$ cat src/rtl/serial_chunk_adder_pkg.sv
// rtl/serial_chunk_adder_pkg.sv - shared types and helpers for serial_chunk_adder
//
// Purpose: FSM state encoding and the counter-width helper used by the
//          serial adder top.
// Ports:   none (package)

package serial_chunk_adder_pkg;

  typedef enum logic {
    ST_IDLE = 1'b0,
    ST_RUN  = 1'b1
  } state_e;

  // Bits needed to count 0..n-1. Never returns less than 1, so a
  // single-chunk configuration still gets a legal counter.
  function automatic int clog2_min1(input int n);
    int r;
    r = 0;
    while ((1 << r) < n) r++;
    return (r < 1) ? 1 : r;
  endfunction

endpackage

$ cat src/rtl/serial_chunk_adder_fa.sv
// rtl/serial_chunk_adder_fa.sv - gate-level half and full adder cells
//
// Purpose: single-bit adder cells forming the ripple chain of the serial adder.
// Ports (half_adder): a_i, b_i -> s_o (sum), co_o (carry)
// Ports (full_adder): a_i, b_i, ci_i -> s_o (sum), co_o (carry)

module half_adder (
  input  logic a_i,
  input  logic b_i,
  output logic s_o,
  output logic co_o
);
  assign s_o  = a_i ^ b_i;
  assign co_o = a_i & b_i;
endmodule

module full_adder (
  input  logic a_i,
  input  logic b_i,
  input  logic ci_i,
  output logic s_o,
  output logic co_o
);
  logic s1;
  logic c1;
  logic c2;

  half_adder u_ha0 (.a_i(a_i), .b_i(b_i),  .s_o(s1),  .co_o(c1));
  half_adder u_ha1 (.a_i(s1),  .b_i(ci_i), .s_o(s_o), .co_o(c2));

  assign co_o = c1 | c2;
endmodule

$ cat src/rtl/serial_chunk_adder.sv
// rtl/serial_chunk_adder.sv - multi-cycle adder, CHUNK bits per clock
//
// Purpose: computes {cout,sum} = a + b + cin over WIDTH/CHUNK cycles using a
//          ripple chain of CHUNK full adders, with a start/busy/done handshake.
// Ports:
//   clk   in  1      clock, rising edge
//   rst   in  1      synchronous reset, active-high
//   start in  1      capture a, b, cin (accepted only when busy=0)
//   a     in  WIDTH  operand A
//   b     in  WIDTH  operand B
//   cin   in  1      carry-in
//   busy  out 1      add in progress
//   done  out 1      one-cycle pulse when sum/cout become valid
//   sum   out WIDTH  result, held until the next accepted start
//   cout  out 1      final carry-out, held with sum

module serial_chunk_adder
  import serial_chunk_adder_pkg::*;
#(
  parameter int WIDTH = 8,
  parameter int CHUNK = 1
) (
  input  logic             clk,
  input  logic             rst,
  input  logic             start,
  input  logic [WIDTH-1:0] a,
  input  logic [WIDTH-1:0] b,
  input  logic             cin,
  output logic             busy,
  output logic             done,
  output logic [WIDTH-1:0] sum,
  output logic             cout
);

  localparam int NCHUNK = WIDTH / CHUNK;
  localparam int CNT_W  = clog2_min1(NCHUNK);

  state_e             state_q;
  logic [WIDTH-1:0]   a_q;
  logic [WIDTH-1:0]   b_q;
  logic [WIDTH-1:0]   sum_q;
  logic               carry_q;
  logic [CNT_W-1:0]   cnt_q;
  logic               busy_q;
  logic               done_q;
  logic               cout_q;

  logic [WIDTH-1:0]   a_d;
  logic [WIDTH-1:0]   b_d;
  logic [WIDTH-1:0]   sum_d;
  logic [WIDTH-1:0]   chunk_ext;
  logic [CHUNK-1:0]   chain_sum;
  logic [CHUNK:0]     carry_chain;
  logic               chain_co;
  logic               last_chunk;

  // Ripple chain over the low CHUNK bits of the operand shift registers.
  assign carry_chain[0] = carry_q;

  for (genvar i = 0; i < CHUNK; i++) begin : g_chain
    full_adder u_fa (
      .a_i (a_q[i]),
      .b_i (b_q[i]),
      .ci_i(carry_chain[i]),
      .s_o (chain_sum[i]),
      .co_o(carry_chain[i+1])
    );
  end

  assign chain_co   = carry_chain[CHUNK];
  assign last_chunk = (cnt_q == CNT_W'(NCHUNK - 1));

  // Results enter from the MSB side so that after NCHUNK shifts the first
  // (least significant) chunk has reached bit 0. Written with shifts rather
  // than slices so CHUNK == WIDTH needs no special case.
  always_comb begin
    chunk_ext                = '0;
    chunk_ext[CHUNK-1:0]     = chain_sum;
    a_d                      = a_q >> CHUNK;
    b_d                      = b_q >> CHUNK;
    sum_d                    = (chunk_ext << (WIDTH - CHUNK)) | (sum_q >> CHUNK);
  end

  always_ff @(posedge clk) begin
    if (rst) begin
      state_q <= ST_IDLE;
      a_q     <= '0;
      b_q     <= '0;
      sum_q   <= '0;
      carry_q <= 1'b0;
      cnt_q   <= '0;
      busy_q  <= 1'b0;
      done_q  <= 1'b0;
      cout_q  <= 1'b0;
    end else begin
      done_q <= 1'b0;
      case (state_q)
        ST_IDLE: begin
          if (start) begin
            a_q     <= a;
            b_q     <= b;
            carry_q <= cin;
            cnt_q   <= '0;
            sum_q   <= '0;
            busy_q  <= 1'b1;
            state_q <= ST_RUN;
          end
        end
        ST_RUN: begin
          // start is deliberately not looked at here: in-flight operands
          // must not be disturbed.
          a_q     <= a_d;
          b_q     <= b_d;
          sum_q   <= sum_d;
          carry_q <= chain_co;
          cnt_q   <= cnt_q + CNT_W'(1);
          if (last_chunk) begin
            cout_q  <= chain_co;
            done_q  <= 1'b1;
            busy_q  <= 1'b0;
            state_q <= ST_IDLE;
          end
        end
      endcase
    end
  end

  assign busy = busy_q;
  assign done = done_q;
  assign sum  = sum_q;
  assign cout = cout_q;

endmodule

$ cat config.mk
export PLATFORM = asap7
export DESIGN_NAME = serial_chunk_adder
export DESIGN_NICKNAME = d
export VERILOG_FILES = /design/src/rtl/serial_chunk_adder_pkg.sv /design/src/rtl/serial_chunk_adder_fa.sv /design/src/rtl/serial_chunk_adder.sv
export SDC_FILE = /design/constraint.sdc
export NUM_CORES = 1
export LEC_CHECK = 0
export CAP_MARGIN = 40
export CORE_MARGIN = 1
export CORE_UTILIZATION = 40
export CORNER = TC
export CTS_BUF_LIST = BUFx8_ASAP7_75t_R
export CTS_CLUSTER_SIZE = 20
export DETAILED_ROUTE_END_ITERATION = 7
export DONT_BUFFER_PORTS = 1
export PLACE_DENSITY = 0.69
export SETUP_SLACK_MARGIN = 50.0
export SYNTH_ARGS = -nofsm -noshare
export SYNTH_HDL_FRONTEND = slang
export SYNTH_SLANG_ARGS = --single-unit
$ cat constraint.sdc
# times in ps, capacitances in fF
create_clock -name clk -period 390 [get_ports clk]
set_clock_uncertainty 10 [all_clocks]
set_input_delay 39 -clock clk [delete_from_list [all_inputs] [get_ports clk]]
set_output_delay 39 -clock clk [all_outputs]
set_load 1 [all_outputs]
== Yosys cells after proc, flatten, opt, wreduce, memory -nomap -nowiden ==
Cells that the tools add are included.

* Flip-flop bits (word level): 32
* Bits of input ports: 20
* Output and inout bits: 11
* Word-level logic and storage cells: 40

* $add $sub $neg: 1
* Eq/ne operators: 3
* Muxes and demuxes: 17
* Bitwise logic cells: 7
* Reduce and logical (&&, ||, !) cells: 3

{| class="wikitable"
|+ Operators by type and width
! kind !! number
|-
| case mux 8 bit (2 select lines) || 3
|-
| two-way mux 8 bit || 3
|-
| bitwise OR 8 x 7 -> 8 bit || 1
|-
| two-way mux 1 bit || 6
|-
| case mux 1 bit (2 select lines) || 3
|-
| case mux 3 bit (2 select lines) || 1
|-
| AND reduction 2 bit || 2
|-
| adder 3 x 1 -> 3 bit, second input constant || 1
|-
| equality test 3 bit, second input constant || 1
|-
| two-way mux 3 bit || 1
|-
| bitwise AND 1 bit || 2
|-
| inequality test 2 x 1 -> 1 bit, second input constant || 1
|-
| inequality test 2 bit, second input constant || 1
|-
| OR reduction 2 bit || 1
|-
| bitwise XOR 1 bit || 2
|-
| NOT 1 bit || 1
|-
| bitwise OR 1 bit || 1
|}

== Logic depth before layout (Yosys ltp) ==
Gate-level depths: netlist (run 1).

* Depth after elaboration: 4
* Gate-level depth with buffers: 4
* Mapped depth without buffers: 4

== Cells and area by module ==
Synthesis (run 1) repeated with hierarchy kept, for this count alone.

* Cells, all modules: 158
* Area, all modules: 22.001 µm²

{| class="wikitable"
|+ By module, submodules not included
! module !! instances !! cells an instance !! area an instance (µm²) !! sequential area each (µm²)
|-
| serial_chunk_adder || 1 || 153 || 21.301 || 9.331
|-
| half_adder || 2 || 2 || 0.262 || 0.000
|-
| full_adder || 1 || 1 || 0.175 || 0.000
|}

== Worst setup path after synthesis (run 1) ==
Ideal clock, no wire load.

* Kind: reg2reg
* Start point: reg cnt_q[0]
* End point: reg cout_q, in the netlist cout
* Setup time: 20.1 ps
* Data arrival time: 158.6 ps
* Required time: 359.9 ps
* Path slack: 201.3 ps
* Cell stages (with the launch flop): 4
* Path buffers: 0
* Period minus slack after synthesis: 188.7 ps
* Cell sequence: DFFHQNx1 OR4x2 NAND2x1 OA211x2

* Longest elaborated chain between the ends: 2

{| class="wikitable"
|+ Ends and longest elaborated chain
! item !! RTL line !! source
|-
| start: declaration || serial_chunk_adder.sv:43 || <nowiki>logic [CNT_W-1:0] cnt_q;</nowiki>
|-
| start signal: assignment || serial_chunk_adder.sv:116 || <nowiki>cnt_q <= cnt_q + CNT_W'(1);</nowiki>
|-
| equality test 3 bit || serial_chunk_adder.sv:71 || <nowiki>assign last_chunk = (cnt_q == CNT_W'(NCHUNK - 1));</nowiki>
|-
| AND reduction 2 bit (no source line) || - ||
|-
| end signal: assignment || serial_chunk_adder.sv:118 || <nowiki>cout_q <= chain_co;</nowiki>
|-
| end: declaration || serial_chunk_adder.sv:46 || <nowiki>logic cout_q;</nowiki>
|}

Every way passes these cells.
A chain may end at the register's enable or synchronous reset.

== Worst setup path in the final report (run 1) ==
* Start point: reg state_q
* End point: reg a_q[4]

* Longest elaborated chain between the ends: 2
* Elaborated cells on any way between the ends: 3
* Classes of those cells: 1 x eq/ne; 1 x mux; 1 x bitwise

{| class="wikitable"
|+ Ends and longest elaborated chain
! item !! RTL line !! source
|-
| start: declaration || serial_chunk_adder.sv:38 || <nowiki>state_e state_q;</nowiki>
|-
| start signal: assignment || serial_chunk_adder.sv:86 || <nowiki>state_q <= ST_IDLE;</nowiki>
|-
| start signal: assignment || serial_chunk_adder.sv:106 || <nowiki>state_q <= ST_RUN;</nowiki>
|-
| start signal: assignment || serial_chunk_adder.sv:121 || <nowiki>state_q <= ST_IDLE;</nowiki>
|-
| NOT 1 bit || - ||
|-
| case mux 8 bit (2 select lines) / inequality test 2 bit (equally long branches) || - ||
|-
| end signal: assignment || serial_chunk_adder.sv:87 || <nowiki>a_q <= '0;</nowiki>
|-
| end signal: assignment || serial_chunk_adder.sv:100 || <nowiki>a_q <= a;</nowiki>
|-
| end signal: assignment || serial_chunk_adder.sv:112 || <nowiki>a_q <= a_d;</nowiki>
|-
| end: declaration || serial_chunk_adder.sv:39 || <nowiki>logic [WIDTH-1:0] a_q;</nowiki>
|}

Parallel ways exist; a longest one is shown, timed or not.

==> impl_metrics.tcl, run 1 <==
set metrics [dict create \
    status "finished, final reports clean" \
    ant_nets 0 \
    crit_chain "BUFx3 > OA211x2 > AOI211x1" \
    clock_sinks 32 \
    clockBufferDepth 2 \
    clk_latency_ps 47 \
    maxCapViolCount 0 \
    dp_worst_setup_slack_ps 143.2 \
    hp-class "primary input to register" \
    finalHoldWorstSlack_ps 1.145 \
    rsz0062_at_grt "no" \
    ys_ff_latch 32 \
    globalRouteTotalUtil_pct 5.397 \
    final_cells 209 \
    numPortBuffers 0 \
    wl_m2_microns 140 \
    wl_m4_microns 33 \
    yosysSeqAreaShare_pct 42.36 \
    final_core_util_pct 44.25 \
    synth_area_sq_um 22.03 \
    drive_above_1_share_pct 29.03 \
    finalHoldViolations 0 \
    critPathKind "register to register" \
    grt_pass1_wl_microns 589 \
    finalSetupViolCount 0 \
    required_ps 411 \
    firstDrtPassIters 3 \
    yosysWarnings 1 \
    n_fill_cell 272 \
    cts_tree "built" \
    setup_tns_ps 0 \
    avgSynthCellArea_sq_um 0.1412 \
    crit_family "flip-flops" \
    synth_nets 177 \
    die_w_microns 9.421 \
    io_pins 31 \
    cts_hold_buf 2 \
    diodes 0 \
    rows 27 \
    p_leak_uw 0.01773 \
    drc_errors 0 \
    fp.dieArea_sq_um 88.76 \
    totalWireLength_microns 356 \
    syn_inst 156 \
    cts-resized-gates 0 \
    slew_violations 0 \
    slew_headroom_pct 69.05 \
    cp.arrival_ps 271 \
    cp.buffers_inverters 1 \
    drt-initial-drc-count 37 \
    cpPeakStageDelay_ps 88 \
    fmaxAchievable_mhz 4009 \
    slowest_stage "DFFHQNx1" \
    grt_pass1_vias 1303 \
    wl_m3_microns 158 \
    cts.clk_slew.worst_paths_ps 15 \
    multi_input_area_sq_um 10.42 \
    grt-ovfl-total 0 \
    peakVddDrop_uv 2143 \
    core_sq_um 53.54 \
    cts_max_level 2 \
    min_period_ps 249.4 \
    vias 1307 \
    numCtsBuffers 5 \
    dp.cells 199 \
    start_util_pct 41.15 \
    grt_max_degree 40 \
    dp_hpwl_microns 245.1 \
    viasPerCell 6.254 \
    period_share_pct 63.96 \
    fin_nets 175 \
    tightest_slew_ps 99.04 \
    crit_path_end_kind "register" \
    ys_types 23 \
    worst_slack_ps 140.6 \
    critPathMaxFanout 27 \
    wl_per_cell_microns 1.703 \
    start_kind "register" \
    place.gp.congestion 0.4921 \
    cts_root_buffer "BUFx8" \
    register_area_sq_um 9.331 \
    die_h_microns 9.421 \
    power_density_nw_per_um2 9595 \
    postCtsSetupRepairBufs 0 \
    syn_to_final_growth_pct 7.547 \
]
==> flip-flops by register name, indices dropped and copies added, names as in the netlist <==
signal	flops
a_q	8
b_q	8
sum	8
cnt_q	3
busy	1
carry_q	1
cout	1
done	1
state_q	1
==> through the flow <==
stage          total power [uW]  cell area [sq um]
2_1_floorplan             136.3              22.03
3_3_place_gp              131.6              22.25
6_report                  227.3              23.69
4_1_cts                   228.7              23.69
3_5_place_dp              132.2              22.25
5_1_grt                   233.3              23.69
==> synth_stat cells (all sizes together) <==
| library cell | instances | area, sq um |
|---|---|---|
| OR4 | 1 | 0.1166 |
| OAI21 | 2 | 0.2333 |
| OR3 | 2 | 0.1750 |
| AND3 | 11 | 0.9623 |
| BUF | 12 | 1.443 |
| INV | 18 | 0.8311 |
| AOI21 | 1 | 0.1166 |
| OA21 | 10 | 1.021 |
| DFFHQN | 32 | 9.331 |
| OA211 | 18 | 2.100 |
| NAND2 | 16 | 1.400 |
| FA | 1 | 0.2041 |
| AND2 | 2 | 0.1750 |
| AO21 | 2 | 0.1750 |
| AOI211 | 14 | 2.449 |
| XOR2 | 1 | 0.1604 |
| NOR2 | 13 | 1.137 |
==> routing by layer <==
layer / global-route usage [%] / vias up / share of wire (%)
M7: 0 / - / 0
M6: 0 / 0 / 0
M5: 3.116 / 0 / 6.5
M4: 3.307 / 18 / 9.3
M3: 9.379 / 53 / 44
M2: 10.92 / 711 / 39
M1: - / 525 / -
==> power by group <==
part / leakage [uW] / total [uW] / switching, uW / internal (uW)
registers: 0.00716 / 108 / 4.31 / 104
clock network: 0.00175 / 96.7 / 35.2 / 61.6
logic: 0.00882 / 22.2 / 11.5 / 10.7
total: 0.0177 / 227 / 51.0 / 176
==> cell usage in the layout, fill, tap and decap left out <==
master and instances:
DFFHQNx1 32, OA211x2 18, INVx1 16, NAND2x1 16, AOI211x1 14, NOR2x1 13, AND3x1 11, OA21x2 10
BUFx8 7, AND2x2 2, INVx3 2, OAI21x1 2, OR3x1 2, AO21x1 2, BUFx2 2, INVx2 1
OR4x2 1, XOR2x2 1, AOI21x1 1, FAx1 1, BUFx3 1
==> final cells by class <==
| type | instances | share of cell area (%) |
|---|---|---|
| Multi-Input combinational cell | 94 | 44.00 |
| Timing Repair Buffer | 3 | 0.9846 |
| Clock inverter | 1 | 0.3077 |
| Tap cell | 54 | 6.646 |
| Sequential cell | 32 | 39.38 |
| Clock buffer | 7 | 5.169 |
| Inverter | 18 | 3.508 |
==> cell families (layout without fill, tap and decap cells) <==
group | Yosys count | count (layout) | synth area share, %
DFF | 32 | 32 | 42.36
AOI/OAI and AO/OA | 47 | 47 | 27.66
and+or+nand+nor | 45 | 45 | 18.00
xor gates and xnor gates | 1 | 1 | 0.7280
buffers and inverters | 30 | 29 | 10.32
adders and majority gates | 1 | 1 | 0.9265
==> worst register-to-register path, stage by stage (launching register included) <==
cell and delay [ps]:
DFFHQNx1 88, BUFx3 61, OA211x2 59, AOI211x1 15
==> final timing paths <==
kind	start	to	slack (ps)	cells after the start
max	state_q	a_q[4]	141	3
min	a[7]	a_q[7]	1	2
max reg2reg	state_q	a_q[4]	141	3
min reg2reg	b_q[4]	b_q[3]	49	1
Note: power is estimated with default switching activity, not from simulation.
==> inputs of run 2 (changes only) <==
Clock period 390 ps to 250 ps, I/O delays scaled along.
==> run 2 against run 1 <==
  * The flow now finishes with violations (negative hold slack)
  * Largest cell class unchanged
  * Cell area up 10%
  * Via count up 12%
  * Global-route usage up 0.10 points
==> impl_metrics.tcl, run 2 (same netlist as run 1, synthesis figures left out) <==
set metrics [dict create \
    status "finished, violations left" \
    violations "negative hold slack" \
    ant_nets 0 \
    n_fill_cell 269 \
    grt-ovfl-total 0 \
    critPathMaxFanout 24 \
    min_period_ps 196.1 \
    dp.cells 200 \
    wl_m2_microns 141 \
    tightest_slew_ps 83.22 \
    period_share_pct 78.44 \
    critPathKind "register to register" \
    totalWireLength_microns 384 \
    cts.clk_slew.worst_paths_ps 14 \
    finalHoldViolations 2 \
    io_pins 31 \
    grt_pass1_wl_microns 607 \
    final_common_cell "BUFx2" \
    clockBufferDepth 2 \
    hold_depth 3 \
    fp.dieArea_sq_um 88.76 \
    slew_headroom_pct 73.99 \
    dp_hpwl_microns 243.4 \
    setup_tns_ps 0 \
    cts_max_level 2 \
    wl_per_cell_microns 1.580 \
    hp-class "primary input to register" \
    viasPerCell 6.037 \
    crit_path_end_kind "register" \
    finalSetupViolCount 0 \
    die_w_microns 9.421 \
    slew_violations 0 \
    globalRouteTotalUtil_pct 5.498 \
    place.gp.congestion 0.4892 \
    finalHoldWorstSlack_ps -0.9021 \
    p_leak_uw 0.02032 \
    final_cells 243 \
    peakVddDrop_uv 3012 \
    cts_root_buffer "BUFx8" \
    syn_to_final_growth_pct 18.53 \
    rows 27 \
    r2r_cells 4 \
    fin_nets 209 \
    clock_sinks 32 \
    diodes 0 \
    numPortBuffers 0 \
    core_sq_um 53.54 \
    drc_errors 0 \
    cp.arrival_ps 218 \
    start_kind "register" \
    required_ps 272 \
    vias 1467 \
    grt_pass1_vias 1351 \
    cts_tree "built" \
    wl_m4_microns 33 \
    rsz0062_at_grt "no" \
    power_density_nw_per_um2 13420 \
    drt-initial-drc-count 16 \
    fmaxAchievable_mhz 5099 \
    postCtsSetupRepairBufs 0 \
    maxCapViolCount 0 \
    drive_above_1_share_pct 40.74 \
    wl_m3_microns 190 \
    final_cell_mix "35 x BUFx2, 32 x DFFHQNx1, 18 x INVx1, 18 x OA211x2, 16 x NAND2x1" \
    start_util_pct 41.15 \
    die_h_microns 9.421 \
    clk_latency_ps 47 \
    grt_max_degree 40 \
    firstDrtPassIters 3 \
    numCtsBuffers 5 \
]
[run 2: critical path, stage by stage, from the launching register on]
cell and delay [ps]:
DFFHQNx1 62, BUFx6f 34, INVx5 23, OR3x1 35, AOI21x1 12
[run 2: worst paths after layout]
path	from	to	slack, ps
worst max-delay path	state_q	cnt_q[0]	54
worst min-delay path	rst	a_q[7]	-0.9
worst max register to register	state_q	cnt_q[0]	54
worst min register to register	b_q[1]	b_q[0]	48
[run 2: routing by layer]
metal	global-route usage, %	share of wire [%]	vias up
M1	-	-	593
M3	9.665	49	74
M4	3.074	8.6	20
M5	3.019	4.9	0
M2	11.40	37	780
M7	0	0	-
M6	0	0	0
[run 2: final cells by class]
class / count / area (sq um) / area share [%]
multi-input cells: 94 / 10.42 / 39.92
inverters: 18 / 0.8602 / 3.294
flip-flops and latches: 32 / 9.331 / 35.73
repair buffers: 37 / 2.785 / 10.66
clock buffers: 6 / 1.050 / 4.020
clock inverters: 2 / 0.08748 / 0.3350
well taps: 54 / 1.575 / 6.030
[run 2: power breakdown]
| group | total (uW) | internal [uW] | switching [uW] |
|---|---|---|---|
| registers | 168 | 162 | 5.78 |
| logic | 47.7 | 24.1 | 23.6 |
| clock network | 134 | 82.6 | 51.9 |
[run 2: timing repair]
item,in CTS,in global routing
resized for setup,3,2
hold endpoints to repair,25,17
hold buffers,10,25
setup endpoints to repair,1,1
[run 2: metrics by stage]
stage / instance area, sq um / utilization [%] / total power, uW / worst slack (ps) / hold WS [ps]
floorplan: 22.03 / - / 212.6 / 61.32 / 34.64
CTS: 24.25 / 45.29 / 340.8 / 50.07 / -37.82
finish: 26.11 / 48.77 / 350.5 / 53.89 / -0.9021
global route: 26.11 / 48.77 / 360.1 / 50.36 / 0.3300
detailed placement: 22.34 / 41.72 / 206.4 / 31.60 / 12.78
global placement: 22.34 / 41.72 / 205.6 / 34.94 / 12.66
==> inputs of run 3 (changes only) <==
Settings changed: PLACE_DENSITY 0.69 to 0.71.
Clock period 250 ps to 176 ps, I/O delays scaled along.
==> run 3 against run 2 <==
  * The run ends with negative hold slack, negative setup slack unresolved
  * Die area did not move
  * Combinational power rose by 45%
  * Clock power rose by 33%
  * Worst setup slack got worse by 67 ps
  * Cell area rose by 1.8%
  * Critical endpoint is now carry_q
  * Highest routed layer unchanged
==> impl_metrics.tcl, run 3 (same netlist as run 1, synthesis figures left out) <==
set metrics [dict create \
    status "finished, violations left" \
    violations "negative hold slack, negative setup slack" \
    dp_hpwl_microns 250.1 \
    final_common_cell "DFFHQNx1" \
    place.gp.congestion 0.4876 \
    numPortBuffers 0 \
    p_leak_uw 0.02299 \
    worst_slack_ps -13.07 \
    grt_max_degree 40 \
    ant_nets 0 \
    vias 1422 \
    hp-class "primary input to register" \
    clockBufferDepth 2 \
    final_cell_mix "31 x DFFHQNx1, 18 x OA211x2, 16 x NAND2x1" \
    critPathKind "register to register" \
    die_h_microns 9.421 \
    firstDrtPassIters 3 \
    clock_sinks 32 \
    critPathMaxFanout 7 \
    crit_path_end_kind "register" \
    start_kind "register" \
    clk_latency_ps 47 \
    min_period_ps 189.1 \
    finalSetupViolCount 27 \
    fin_nets 201 \
    finalHoldWorstSlack_ps -43.09 \
    grt-busiest-layer "M2" \
    cts_tree "built" \
    p_total_uw 486.2 \
    fp.dieArea_sq_um 88.76 \
    rsz0062_at_grt "yes" \
    cts.clk_slew.worst_paths_ps 15 \
    numCtsBuffers 5 \
    viasPerCell 6.051 \
    power_density_nw_per_um2 18290 \
    period_share_pct 107.4 \
    drt-initial-drc-count 24 \
    peakVddDrop_uv 5505 \
    grt_pass1_wl_microns 645 \
    cts_hold_buf 4 \
    grt_pass1_vias 1497 \
    required_ps 200 \
    m3_usage_pct 11.06 \
    drc_errors 0 \
    dp_worst_setup_slack_ps -22.60 \
    m2_usage_pct 11.37 \
    drive_above_1_share_pct 44.20 \
    cts_root_buffer "BUFx8" \
    fmaxAchievable_mhz 5289 \
    slew_violations 0 \
    syn_to_final_growth_pct 20.65 \
    finalHoldViolations 20 \
    io_pins 31 \
    final_core_util_pct 49.65 \
    core_sq_um 53.54 \
    globalRouteTotalUtil_pct 5.789 \
    wl_per_cell_microns 1.660 \
    maxCapViolCount 0 \
    cp.arrival_ps 213 \
    slew_headroom_pct 82.66 \
    cts_max_level 2 \
    grt_use_m4_pct 3.121 \
    rows 27 \
    die_w_microns 9.421 \
    grt-ovfl-total 0 \
    start_util_pct 41.15 \
    totalWireLength_microns 390 \
    tightest_slew_ps 55.48 \
    diodes 0 \
]
run 3: routing by layer:
layer	routed length, microns	up-vias	part of all wire [%]
M3	186	78	48
M4	43	20	11
M2	141	747	36
M1	-	577	-
M6	0	0	0
M7	0	-	0
M5	18	0	4.6
run 3: area by class of cell:
type | count | area, sq um
fillers | 282 | 26.96
flip-flops and latches | 32 | 9.346
multi-input cells | 94 | 10.42
clock inverters | 3 | 0.1750
well taps | 54 | 1.575
inverters | 18 | 1.006
clock buffers | 5 | 0.8748
repair buffers | 29 | 3.178
run 3: worst paths after layout:
path                start  endpoint  slack [ps]  cells past startpoint
setup reg to reg  state_q   carry_q         -13                      4
setup / recovery  state_q   carry_q         -13                      4
hold reg to reg    b_q[1]    b_q[0]          49                      1
hold / removal        rst    a_q[0]         -43                      1
run 3: power by group:
group	switching [uW]	internal (uW)
Clock	77.1	101
Sequential	8.03	231
Combinational	30.0	39.3
Total	115	371
run 3: what timing repair did:
action	4_1_cts	5_1_grt
endpoints found under the setup margin	43	43
hold endpoints to repair	30	20
pin swaps	2	3
cloned	2	0
setup buffers	12	3
gates resized for setup	12	6
run 3: critical path: stages, from the launching register on:
cell	delay (ps)
DFFHQNx2	68
BUFx6f	26
BUFx6f	20
OA211x2	36
AOI211x1	15
run 3: metrics by stage:
step	TNS, ps	cells	cell area, sq um
2_1_floorplan	-20.02	156	22.35
3_3_place_gp	-165.4	206	23.08
3_5_place_dp	-254.5	206	23.08
4_1_cts	-198.4	232	26.07
5_1_grt	-340.8	235	26.58
6_report	-216.6	235	26.58
